[config.mk]
export PLATFORM = ihp-sg13g2
export DESIGN_NAME = inst_encoder_flat
export DESIGN_NICKNAME = d
export VERILOG_FILES = /design/src/rtl/inst_encoder_if.sv /design/src/rtl/inst_encoder.sv /design/src/flat_wrapper.sv
export SDC_FILE = /design/constraint.sdc
export NUM_CORES = 1
export LEC_CHECK = 0
export BUFFER_PORTS_ARGS = -buffer_cell sg13g2_buf_2
export CORE_MARGIN = 25
export CORE_UTILIZATION = 37
export DETAILED_ROUTE_END_ITERATION = 10
export PLACE_DENSITY_LB_ADDON = 0.08
export REMOVE_ABC_BUFFERS = 1
export SYNTH_ARGS = -nofsm -noshare
export SYNTH_HDL_FRONTEND = slang
export SYNTH_SLANG_ARGS = --single-unit
[constraint.sdc]
create_clock -name clk -period 0.95 [get_ports clk]
set_input_delay 0.095 -clock clk [delete_from_list [all_inputs] [get_ports clk]]
set_output_delay 0.095 -clock clk [all_outputs]
set_load 0.02 [all_outputs]
[src/rtl/inst_encoder_if.sv]
// ============================================================================
// Module   : inst_encoder_if
// Brief    : Field-tuple valid/ready stream feeding the instruction encoder.
// Revision : 1.0
// ============================================================================
`default_nettype none

interface inst_encoder_if #(
  parameter int M_WIDTH = 8
);
  logic               in_valid;
  logic               in_ready;
  logic [3:0]         op;
  logic [3:0]         reg0;
  logic [3:0]         reg1;
  logic [3:0]         reg2;
  logic               use_imm;
  logic [M_WIDTH-1:0] imm;

  modport master (
    output in_valid, op, reg0, reg1, reg2, use_imm, imm,
    input  in_ready
  );

  modport slave (
    input  in_valid, op, reg0, reg1, reg2, use_imm, imm,
    output in_ready
  );
endinterface

`default_nettype wire

[src/rtl/inst_encoder.sv]
// ============================================================================
// Module   : inst_encoder
// Brief    : Packs decoded field tuples into instruction words and loads them
//            into consecutive instruction-memory addresses.
// Revision : 1.0
// ============================================================================
`default_nettype none

module inst_encoder #(
  parameter int         M_WIDTH    = 8,
  parameter int         INST_WIDTH = 16,
  parameter int         ADDR_WIDTH = 8,
  parameter logic [3:0] OP_JMP     = 4'b0000,
  parameter logic [3:0] OP_LODI    = 4'b0101
) (
  input  wire logic                  clk,
  input  wire logic                  rst_n,
  input  wire logic                  start,
  input  wire logic [ADDR_WIDTH-1:0] base_addr,
  input  wire logic [ADDR_WIDTH:0]   len,
  inst_encoder_if.slave              s_in,
  output logic                       mem_we,
  output logic [ADDR_WIDTH-1:0]      mem_addr,
  output logic [INST_WIDTH-1:0]      mem_wdata,
  output logic                       busy,
  output logic                       done,
  output logic                       err,
  output logic [ADDR_WIDTH-1:0]      err_addr
);

  typedef enum logic [1:0] {
    S_IDLE = 2'd0,
    S_LOAD = 2'd1,
    S_ERR  = 2'd2
  } state_t;

  state_t                r_state;
  logic [ADDR_WIDTH-1:0] r_addr;
  logic [ADDR_WIDTH:0]   r_count;
  logic                  r_we;
  logic [ADDR_WIDTH-1:0] r_maddr;
  logic [INST_WIDTH-1:0] r_wdata;
  logic                  r_busy;
  logic                  r_done;
  logic                  r_err;
  logic [ADDR_WIDTH-1:0] r_err_addr;

  state_t                w_nxt_state;
  logic [ADDR_WIDTH-1:0] w_nxt_addr;
  logic [ADDR_WIDTH:0]   w_nxt_count;
  logic                  w_nxt_we;
  logic [ADDR_WIDTH-1:0] w_nxt_maddr;
  logic [INST_WIDTH-1:0] w_nxt_wdata;
  logic                  w_nxt_done;
  logic                  w_nxt_err;
  logic [ADDR_WIDTH-1:0] w_nxt_err_addr;

  logic                  w_in_ready;
  logic                  w_hs;
  logic                  w_wide;
  logic [M_WIDTH-4:0]    w_imm_hi;
  logic                  w_range_err;
  logic [INST_WIDTH-1:0] w_word;

  assign w_in_ready     = (r_state == S_LOAD) && !start;
  assign s_in.in_ready  = w_in_ready;
  assign w_hs           = s_in.in_valid && w_in_ready;

  // Short immediates must sign-extend from bit 3, so the upper bits must agree.
  assign w_wide      = (s_in.op == OP_LODI) || (s_in.op == OP_JMP);
  assign w_imm_hi    = s_in.imm[M_WIDTH-1:3];
  assign w_range_err = !w_wide && s_in.use_imm && !((&w_imm_hi) || (~|w_imm_hi));

  always_comb begin
    w_word = {s_in.op, s_in.reg0, s_in.reg1, s_in.reg2};
    if (w_wide) begin
      w_word = {s_in.op, s_in.reg0, s_in.imm[7:0]};
    end else if (s_in.use_imm) begin
      w_word = {s_in.op, s_in.reg0, s_in.reg1, s_in.imm[3:0]};
    end
  end

  always_ff @(posedge clk or negedge rst_n) begin
    if (!rst_n) begin
      r_state    <= S_IDLE;
      r_addr     <= '0;
      r_count    <= '0;
      r_we       <= 1'b0;
      r_maddr    <= '0;
      r_wdata    <= '0;
      r_busy     <= 1'b0;
      r_done     <= 1'b0;
      r_err      <= 1'b0;
      r_err_addr <= '0;
    end else begin
      r_state    <= w_nxt_state;
      r_addr     <= w_nxt_addr;
      r_count    <= w_nxt_count;
      r_we       <= w_nxt_we;
      r_maddr    <= w_nxt_maddr;
      r_wdata    <= w_nxt_wdata;
      r_busy     <= (w_nxt_state == S_LOAD);
      r_done     <= w_nxt_done;
      r_err      <= w_nxt_err;
      r_err_addr <= w_nxt_err_addr;
    end
  end

  always_comb begin
    w_nxt_state    = r_state;
    w_nxt_addr     = r_addr;
    w_nxt_count    = r_count;
    w_nxt_we       = 1'b0;
    w_nxt_maddr    = r_maddr;
    w_nxt_wdata    = r_wdata;
    w_nxt_done     = 1'b0;
    w_nxt_err      = r_err;
    w_nxt_err_addr = r_err_addr;

    // start aborts whatever is in flight and restarts from IDLE semantics.
    if (start) begin
      w_nxt_addr     = base_addr;
      w_nxt_count    = len;
      w_nxt_err      = 1'b0;
      w_nxt_err_addr = '0;
      if (len == '0) begin
        w_nxt_state = S_IDLE;
        w_nxt_done  = 1'b1;
      end else begin
        w_nxt_state = S_LOAD;
      end
    end else begin
      case (r_state)
        S_LOAD: begin
          if (w_hs) begin
            if (w_range_err) begin
              w_nxt_state    = S_ERR;
              w_nxt_err      = 1'b1;
              w_nxt_err_addr = r_addr;
            end else begin
              w_nxt_we    = 1'b1;
              w_nxt_maddr = r_addr;
              w_nxt_wdata = w_word;
              w_nxt_addr  = r_addr + 1'b1;
              w_nxt_count = r_count - 1'b1;
              if (r_count == (ADDR_WIDTH+1)'(1)) begin
                w_nxt_state = S_IDLE;
                w_nxt_done  = 1'b1;
              end
            end
          end
        end
        S_IDLE, S_ERR: begin
          w_nxt_state = r_state;
        end
        default: begin
          w_nxt_state = S_IDLE;
        end
      endcase
    end
  end

  assign mem_we    = r_we;
  assign mem_addr  = r_maddr;
  assign mem_wdata = r_wdata;
  assign busy      = r_busy;
  assign done      = r_done;
  assign err       = r_err;
  assign err_addr  = r_err_addr;

endmodule

`default_nettype wire

[src/flat_wrapper.sv]
// flat-port wrapper written by rule: the top's interface ports become plain ports
module inst_encoder_flat 
#(
  parameter int         M_WIDTH    = 8,
  parameter int         INST_WIDTH = 16,
  parameter int         ADDR_WIDTH = 8,
  parameter logic [3:0] OP_JMP     = 4'b0000,
  parameter logic [3:0] OP_LODI    = 4'b0101
)
  (clk, rst_n, start, base_addr, len, mem_we, mem_addr, mem_wdata, busy, done, err, err_addr, s_in_in_valid, s_in_op, s_in_reg0, s_in_reg1, s_in_reg2, s_in_use_imm, s_in_imm, s_in_in_ready);
  inst_encoder_if #(.M_WIDTH(M_WIDTH)) s_in_i ();
  input  wire logic clk;
  input  wire logic rst_n;
  input  wire logic start;
  input  wire logic [ADDR_WIDTH-1:0] base_addr;
  input  wire logic [ADDR_WIDTH:0] len;
  output logic mem_we;
  output logic [ADDR_WIDTH-1:0] mem_addr;
  output logic [INST_WIDTH-1:0] mem_wdata;
  output logic busy;
  output logic done;
  output logic err;
  output logic [ADDR_WIDTH-1:0] err_addr;
  input wire logic [$bits(s_in_i.in_valid)-1:0] s_in_in_valid;
  input wire logic [$bits(s_in_i.op)-1:0] s_in_op;
  input wire logic [$bits(s_in_i.reg0)-1:0] s_in_reg0;
  input wire logic [$bits(s_in_i.reg1)-1:0] s_in_reg1;
  input wire logic [$bits(s_in_i.reg2)-1:0] s_in_reg2;
  input wire logic [$bits(s_in_i.use_imm)-1:0] s_in_use_imm;
  input wire logic [$bits(s_in_i.imm)-1:0] s_in_imm;
  output wire logic [$bits(s_in_i.in_ready)-1:0] s_in_in_ready;
  assign s_in_i.in_valid = s_in_in_valid;
  assign s_in_i.op = s_in_op;
  assign s_in_i.reg0 = s_in_reg0;
  assign s_in_i.reg1 = s_in_reg1;
  assign s_in_i.reg2 = s_in_reg2;
  assign s_in_i.use_imm = s_in_use_imm;
  assign s_in_i.imm = s_in_imm;
  assign s_in_in_ready = s_in_i.in_ready;
  inst_encoder #(.M_WIDTH(M_WIDTH), .INST_WIDTH(INST_WIDTH), .ADDR_WIDTH(ADDR_WIDTH), .OP_JMP(OP_JMP), .OP_LODI(OP_LODI)) u_core (.clk(clk), .rst_n(rst_n), .start(start), .base_addr(base_addr), .len(len), .s_in(s_in_i), .mem_we(mem_we), .mem_addr(mem_addr), .mem_wdata(mem_wdata), .busy(busy), .done(done), .err(err), .err_addr(err_addr));
endmodule
==> impl_metrics.toml, run 1 <==
[status]
outcome = "finished, violations left"
violations = "negative setup slack"

[synth]
ys_warn_count = 1
synth_seq_cells = 54
synth.top_cell.area_share = 0.546
synth.top_cells.by_count = "dfrbpq_1 (54), mux2_1 (31), nand2_1 (29)"
post-synth-top-area-cell = "dfrbpq_1"
netlist_area_mm2 = 0.00484
ys_seq_area_frac = 0.546
synth_compound_gate_area_share = 0.0810
synth_comb_area_leader = "simple AND/OR/NAND/NOR gates"
yosysMostFrequentCell = "dfrbpq_1"
ys.flop_type = "dfrbpq_1"
synth.distinct_cells = 31
synth_mux_area_frac = 0.120
yosys.area_share.simple = 0.209
synth.avg_cell_area_um2 = 18.7
netlist_instances = 259
netlist_top_cells_area = "dfrbpq_1 (55%), mux2_1 (12%), nand2_1 (4.3%), o21ai_1 (4.3%), nand2b_1 (2.6%)"
synthXorXnorAreaFrac = 0.00600

[worst_setup_path]
crit_slowest_cell = "dfrbpq_1"
cp_cell_sequence = "nand2b_2, nor2_2, o21ai_1, buf_4, buf_8, o21ai_1, nand3_1"
critPathKind = "flop to flop"
cp_top_family = "simple AND/OR/NAND/NOR gates"
cp_max_fo = 7
cp-startpoint = "u_core.r_state[1]"
critPathMostFrequentCell = "o21ai_1"
worstPathArrival_ns = 1.14
r2r-start = "u_core.r_state[1]"
cp-start-kind = "flop"
cp_data_required_time_ns = 1.06
crit_buf_inv = 2
cpPeakStageDelay_ns = 0.19
end_kind = "flop"

[clock_tree]
clock_path_buffers = 2
clock_sinks = 54
cts_root_buffer = "buf_4"
h-tree-depth = 3
clk_pin_slew_worst_paths_ns = 0.06
clock_latency_ns = 0.24
cts_tree = "built"
numCtsBuffers = 9
hold_buffers = 0

[layout]
syn2layout_area_growth_pct = 38.3
nets = 469
fillCellCount = 725
fin_util = 0.537
drive_gt1_frac = 0.345
n_antenna_cell = 0

[route]
viasPerCell = 5.39
vias = 2280
final_antenna_net_count = 0
drc = 0
wl_per_cell_um = 25.4
routed_wirelength_um = 10800
first_iter_violations = 75
dr.pass1.iters = 6

[placed_design]
place_congestion = 0.515
dp.final_hpwl_um = 8770
port-buffer-count = 82

[timing]
maxSlewViolCount = 0
tightest_slew_ns = 0.216
fin_crit_sh = 1.09
fmax_mhz = 969
relSlewSlack = 0.914
rsz0062_at_grt = "yes"
setup_viol = 48
post-route-worst-setup-slack_ns = -0.0820
tns_ns = -2.41
drv_fanout = 0
finalClockSkew_ns = 0.00953
fin_crit_ns = 1.03
hold_viol_final = 0

[global_routing]
grt_max_degree = 9
grt_antenna_before_repair = 0
grt_pass1_vias = 2425
grt_use_total = 0.0545
grt_overflow_total = 0
grt_first_pass_wirelength_um = 16200

[die]
initial_core_util = 0.388
die_x_um = 164
die_area_mm2 = 0.0270
num_io_pins = 83
core_mm2 = 0.0125
die_y_um = 164
floorplan.rows = 29
taps = 0

[power_and_ir_drop]
ir_worst_vdd_mv = 6.21
p_leak_nw = 404
power_density_mw_per_mm2 = 840

[worst_hold_path]
holdCritStartpoint = "s_in_reg0[0]"
hp-class = "input pin to flop"

[flow_run]
cap_viol_max_count = 0
==> final timing paths <==
check / to / cells past startpoint / slack, ns
setup / recovery: u_core.r_count[3] / 7 / -0.08
min in group asynchronous: u_core.r_count[8] / 1 / 0.12
hold reg to reg: u_core.mem_addr[3] / 2 / 0.29
hold / removal: u_core.mem_wdata[8] / 2 / 0.05
setup reg to reg: u_core.r_count[3] / 7 / -0.08
max in group asynchronous: u_core.r_addr[7] / 3 / 0.53
==> logic make-up (layout without fill, tap and decap cells) <==
| group | after synthesis | in the layout |
|---|---|---|
| flops | 54 | 54 |
| simple gates | 110 | 110 |
| compound gates | 41 | 41 |
| mux | 32 | 32 |
| buf+inv | 20 | 184 |
| xor+xnor | 2 | 2 |
==> power breakdown <==
group | switching, mW | internal [mW]
combinational | 0.556 | 0.588
sequential | 0.114 | 3.51
clock | 0.494 | 0.357
==> metal layers <==
layer | GRT usage | up-vias | routed length, um
Metal5 | 0 | - | 0
Metal4 | 0 | 0 | 73
Metal3 | 0.0816 | 14 | 4460
Metal2 | 0.143 | 995 | 6230
Metal1 | - | 1271 | -
==> state kept, by name, summed over array words and instances (netlist names) <==
| signal | count |
|---|---|
| u_core.r_state | 1 |
| u_core.r_addr | 8 |
| u_core.busy | 1 |
| u_core.mem_addr | 8 |
| u_core.err_addr | 8 |
| u_core.err | 1 |
| u_core.mem_wdata | 16 |
| u_core.r_count | 9 |
| u_core.mem_we | 1 |
| u_core.done | 1 |
==> stage by stage <==
stage                     setup slack [ns]  power (mW)  instance area, um2  cells  hold WS [ns]
after floorplan                      -1.20        4.20                4700    246         0.148
after global placement              -0.225        4.75                6120    406         0.277
after detailed placement            -0.238        4.76                6120    406         0.276
after CTS                          -0.0963        5.65                6510    421        0.0294
after global routing                -0.178        5.87                6690    423        0.0225
final                              -0.0820        5.63                6690    423        0.0538
==> area by class of cell <==
cell class | instances | area (um2) | area share
inverter | 7 | 50.8 | 0.00759
sequential | 54 | 2650 | 0.396
multi-input combinational | 185 | 2120 | 0.317
timing repair buffer | 166 | 1730 | 0.259
clock inverter | 2 | 10.9 | 0.00163
clock buffer | 9 | 131 | 0.0195
==> cell usage in the layout, fill, tap and decap left out, drive strengths merged, types with 6 or more instances in the layout <==
| cell type | count |
|---|---|
| buf | 175 |
| dfrbpq | 54 |
| mux2 | 32 |
| nand2 | 29 |
| o21ai | 23 |
| nor2b | 14 |
| nand2b | 14 |
| nor2 | 12 |
| a21oi | 12 |
| nand3 | 11 |
| inv | 9 |
| or3 | 7 |
| or4 | 6 |
==> repair_timing <==
action	CTS	global route
hold endpoints to repair	0	0
pin swaps	26	21
setup endpoints to repair	52	55
gates resized for setup	30	19
gates cloned	0	0
setup buffers	5	2
(Power assumes the default switching activity.)
==> run 2, diff against run 1 <==
Settings changed: PLACE_DENSITY from default to 0.6, PLACE_DENSITY_LB_ADDON 0.08 to default.
==> impl_metrics.toml, run 2 (synthesized netlist as in run 1, its figures left out) <==
[status]
outcome = "finished, violations left"
violations = "negative setup slack"

[worst_setup_path]
r2r-start = "u_core.r_state[1]"
crit_buf_inv = 2
cp_data_required_time_ns = 1.06
worstPathArrival_ns = 1.11
cp_cell_sequence = "nand2b_2, buf_2, nor2_2, o21ai_1, buf_2, o21ai_1, nand3_1"
cp_max_fo = 5
cp_top_family = "simple AND/OR/NAND/NOR gates"
reg2reg_depth = 7
cp.depth = 7
crit_slowest_cell = "dfrbpq_1"
cp-start-kind = "flop"
cpPeakStageDelay_ns = 0.18
critPathKind = "flop to flop"
worst-r2r-setup-slack_ns = -0.05
end_kind = "flop"
r2r_end = "u_core.r_addr[2]"

[clock_tree]
clock_sinks = 54
h-tree-depth = 3
cts_tree = "built"
clk_pin_slew_worst_paths_ns = 0.05
cts_root_buffer = "buf_4"
clock_path_buffers = 2
clock_latency_ns = 0.23
hold_buffers = 0
numCtsBuffers = 9

[die]
initial_core_util = 0.388
core_mm2 = 0.0125
num_io_pins = 83
floorplan.rows = 29
die_x_um = 164
die_area_mm2 = 0.0270
taps = 0
die_y_um = 164

[global_routing]
top_usage_layer = "Metal2"
use_metal4 = 0
grt_first_pass_wirelength_um = 17100
grt_util_metal3 = 0.0849
grt_overflow_total = 0
grt_use_total = 0.0570
grt_max_degree = 9
grt_pass1_vias = 2474
grt_antenna_before_repair = 0
use_metal2 = 0.150

[power_and_ir_drop]
ir_worst_vdd_mv = 14.3
power_density_mw_per_mm2 = 855
p_leak_nw = 411

[layout]
mostFrequentLayoutCell = "buf_2"
n_antenna_cell = 0
final_cell_mix = "buf_2 (89), buf_1 (58), dfrbpq_1 (53), mux2_1 (31), o21ai_1 (23)"
drive_gt1_frac = 0.326
largest_reg_flops = 16
fin_cells = 420
syn2layout_area_growth_pct = 35.5
nets = 466

[route]
first_iter_violations = 86
dr.pass1.iters = 4
vias = 2284
routed_wirelength_um = 11000
final_antenna_net_count = 0
wl_per_cell_um = 26.3
viasPerCell = 5.44
drc = 0

[timing]
fin_crit_ns = 1.00
fin_crit_sh = 1.06
tightest_slew_ns = 0.241
post-route-worst-setup-slack_ns = -0.0523
drv_fanout = 0
hold_viol_final = 0
fmax_mhz = 998
setup_viol = 25
rsz0062_at_grt = "yes"
relSlewSlack = 0.904
maxSlewViolCount = 0
finalClockSkew_ns = 0.00600

[flow_run]
cap_viol_max_count = 0

[placed_design]
place_congestion = 0.529
port-buffer-count = 82
numPlacedInstances = 406
post-place-ws_ns = -0.249
dp.final_hpwl_um = 9030

[worst_hold_path]
hp-class = "input pin to flop"
min_path_cells = 2
holdPathEnd = "u_core.mem_wdata[9]"
holdCritStartpoint = "s_in_reg0[1]"
==> run 2: cell types whose count changed in the layout (fill, tap and decap cells not counted), moves of 2 or more <==
cell,change
a21oi_2,-2
a21oi_1,+2
buf_4,-4
buf_1,+2
buf_16,-2
==> run 2: how the worst max path moves through the flow <==
stage,from,endpoint
after floorplan,s_in_op[0],u_core.mem_wdata[0]
after global placement,s_in_imm[5],u_core.r_addr[7]
after detailed placement,s_in_imm[5],u_core.r_addr[7]
after CTS,u_core.r_state[1],u_core.r_addr[5]
after global routing,u_core.r_state[1],u_core.mem_wdata[0]
final,u_core.r_state[1],u_core.r_addr[2]
==> run 2: area by class of cell <==
class	count	area [um2]
fillers	718	5910
flip-flops and latches	54	2650
multi-input cells	185	2100
repair buffers	163	1620
clock buffers	9	131
inverters	7	43.5
clock inverters	2	10.9
==> run 2: repair_timing <==
item,4_1_cts,5_1_grt
gates cloned,0,0
setup buffers,4,0
endpoints found under the setup margin,52,55
resized for setup,32,10
pin swaps,27,15
==> run 2: routing by layer <==
layer   up-vias  routed length, um
Metal5        -                  0
Metal4        0                 76
Metal3       10               4410
Metal2     1012               6540
Metal1     1262                  -
==> run 2: power by group <==
group          total, mW  switching [mW]  internal, mW
sequential          3.64           0.121          3.52
combinational       1.14           0.572         0.565
clock              0.835           0.478         0.356
total               5.61            1.17          4.44
==> run 2: through the flow <==
stage	hold WS (ns)	area, um2	power (mW)	util	TNS [ns]
2_1_floorplan	0.148	4700	4.20	-	-48.20
3_3_place_gp	0.274	6100	4.74	0.489	-7.94
3_5_place_dp	0.281	6100	4.77	0.489	-9.80
4_1_cts	0.0389	6510	5.66	0.522	-2.33
5_1_grt	0.0214	6560	5.87	0.526	-4.72
6_report	0.0545	6560	5.61	0.526	-0.742
==> run 3, diff against run 2 <==
==> constraint.sdc (replaced) <==
create_clock -name clk -period 0.95 [get_ports clk]
set_input_delay 0.0475 -clock clk [delete_from_list [all_inputs] [get_ports clk]]
set_output_delay 0.0475 -clock clk [all_outputs]
set_load 0.02 [all_outputs]
==> impl_metrics.toml, run 3 (synthesized netlist as in run 1, its figures left out) <==
[timing]
maxSlewViolCount = 0
fmax_mhz = 985
setup_viol = 40
rsz0062_at_grt = "yes"
finalClockSkew_ns = 0.00612
tightest_slew_ns = 0.229
post-route-worst-setup-slack_ns = -0.0656
relSlewSlack = 0.909
fin_crit_sh = 1.07
drv_fanout = 0
fin_crit_ns = 1.02
hold_viol_final = 0

[die]
die_area_mm2 = 0.0270
die_y_um = 164
floorplan.rows = 29
num_io_pins = 83
taps = 0
initial_core_util = 0.388
core_mm2 = 0.0125
die_x_um = 164

[route]
dr.pass1.iters = 4
routed_wirelength_um = 11300
viasPerCell = 5.41
wl_per_cell_um = 26.3
drc = 0
vias = 2327
final_antenna_net_count = 0
first_iter_violations = 112

[clock_tree]
cts_tree = "built"
clock_sinks = 54
h-tree-depth = 3
clock_path_buffers = 2
cts_root_buffer = "buf_4"
numCtsBuffers = 9
clock_latency_ns = 0.24
clk_pin_slew_worst_paths_ns = 0.05

[worst_setup_path]
critPathKind = "flop to flop"
cp_max_fo = 4
crit_slowest_cell = "dfrbpq_1"
reg2reg_depth = 6
cp_data_required_time_ns = 1.07
end_kind = "flop"
worstPathArrival_ns = 1.13
cp_cell_sequence = "nand2b_2, or2_1, nor3_2, buf_2, nand2_2, a21oi_2"
cpPeakStageDelay_ns = 0.18
cp-start-kind = "flop"

[power_and_ir_drop]
p_leak_nw = 399
ir_worst_vdd_mv = 5.28
power_density_mw_per_mm2 = 837

[layout]
n_antenna_cell = 0
nets = 476
fillCellCount = 718
largest_reg_flops = 16
fin_cells = 430
syn2layout_area_growth_pct = 39.6
fin_area_mm2 = 0.00676
mostFrequentLayoutCell = "buf_2"
drive_gt1_frac = 0.330
final_cell_mix = "buf_2 (95), buf_1 (54), dfrbpq_1 (54), mux2_1 (31), nand2_1 (24)"

[placed_design]
dp.final_hpwl_um = 9010
numPlacedInstances = 404
port-buffer-count = 82
place_congestion = 0.534
post-place-ws_ns = -0.151
post_dp_cell_area_mm2 = 0.00608

[global_routing]
grt_pass1_vias = 2524
grt_overflow_total = 0
grt_antenna_before_repair = 0
grt_use_total = 0.0573
grt_first_pass_wirelength_um = 16900
grt_max_degree = 9

[status]
violations = "negative setup slack"
outcome = "finished, violations left"

[worst_hold_path]
hp-class = "input pin to flop"
min_path_cells = 3

[flow_run]
cap_viol_max_count = 0
[run 3: worst paths after layout]
kind                                    start                 end  slack, ns
setup / recovery            u_core.r_state[1]  u_core.err_addr[5]      -0.07
hold / removal                         len[6]   u_core.r_count[6]      0.008
setup reg to reg            u_core.r_state[1]  u_core.err_addr[5]      -0.07
hold reg to reg            u_core.mem_addr[7]  u_core.mem_addr[7]       0.29
max in group asynchronous               rst_n    u_core.r_addr[7]       0.57
min in group asynchronous               rst_n   u_core.r_count[3]       0.06
[run 3: routing by layer]
metal,up-vias,track usage,wire length (um)
Metal3,8,0.0804,4380
Metal1,1281,-,-
Metal4,0,0,32
Metal5,-,0,0
Metal2,1038,0.158,6880
[run 3: power by group]
part	internal, mW	switching [mW]	total [mW]
registers	3.51	0.119	3.63
clock network	0.356	0.490	0.847
logic	0.602	0.576	1.18
[run 3: critical path, delay by kind of cell, from the launching register on]
kind | cells | cell delay (ns)
AO/OA/AOI/OAI | 1 | 0.06
AND/OR/NAND/NOR | 4 | 0.48
buffers and inverters | 1 | 0.16
flip-flops | 1 | 0.18
[run 3: metrics by stage]
stage               TNS (ns)   util  hold WS [ns]  power, mW
finish                 -1.18  0.542       0.00757       5.66
global route           -5.18  0.542       0.00424       5.89
CTS                    -2.05  0.526      0.000380       5.65
detailed placement     -6.16  0.487         0.242       4.76
global placement       -5.13  0.487         0.239       4.74
floorplan             -46.25      -         0.100       4.20
[run 3: what timing repair did]
item,4_1_cts,5_1_grt
endpoints found under the hold margin,7,2
gates resized for setup,28,19
hold buffers,7,2
endpoints found under the setup margin,53,54
setup buffers,4,4
pin swaps,25,20
[run 3: area by class of cell]
class,count,area (um2),area share
clock buffers,9,131,0.0193
clock inverters,2,10.9,0.00161
inverters,7,50.8,0.00752
multi-input cells,185,2110,0.312
flip-flops and latches,54,2650,0.392
repair buffers,173,1810,0.268
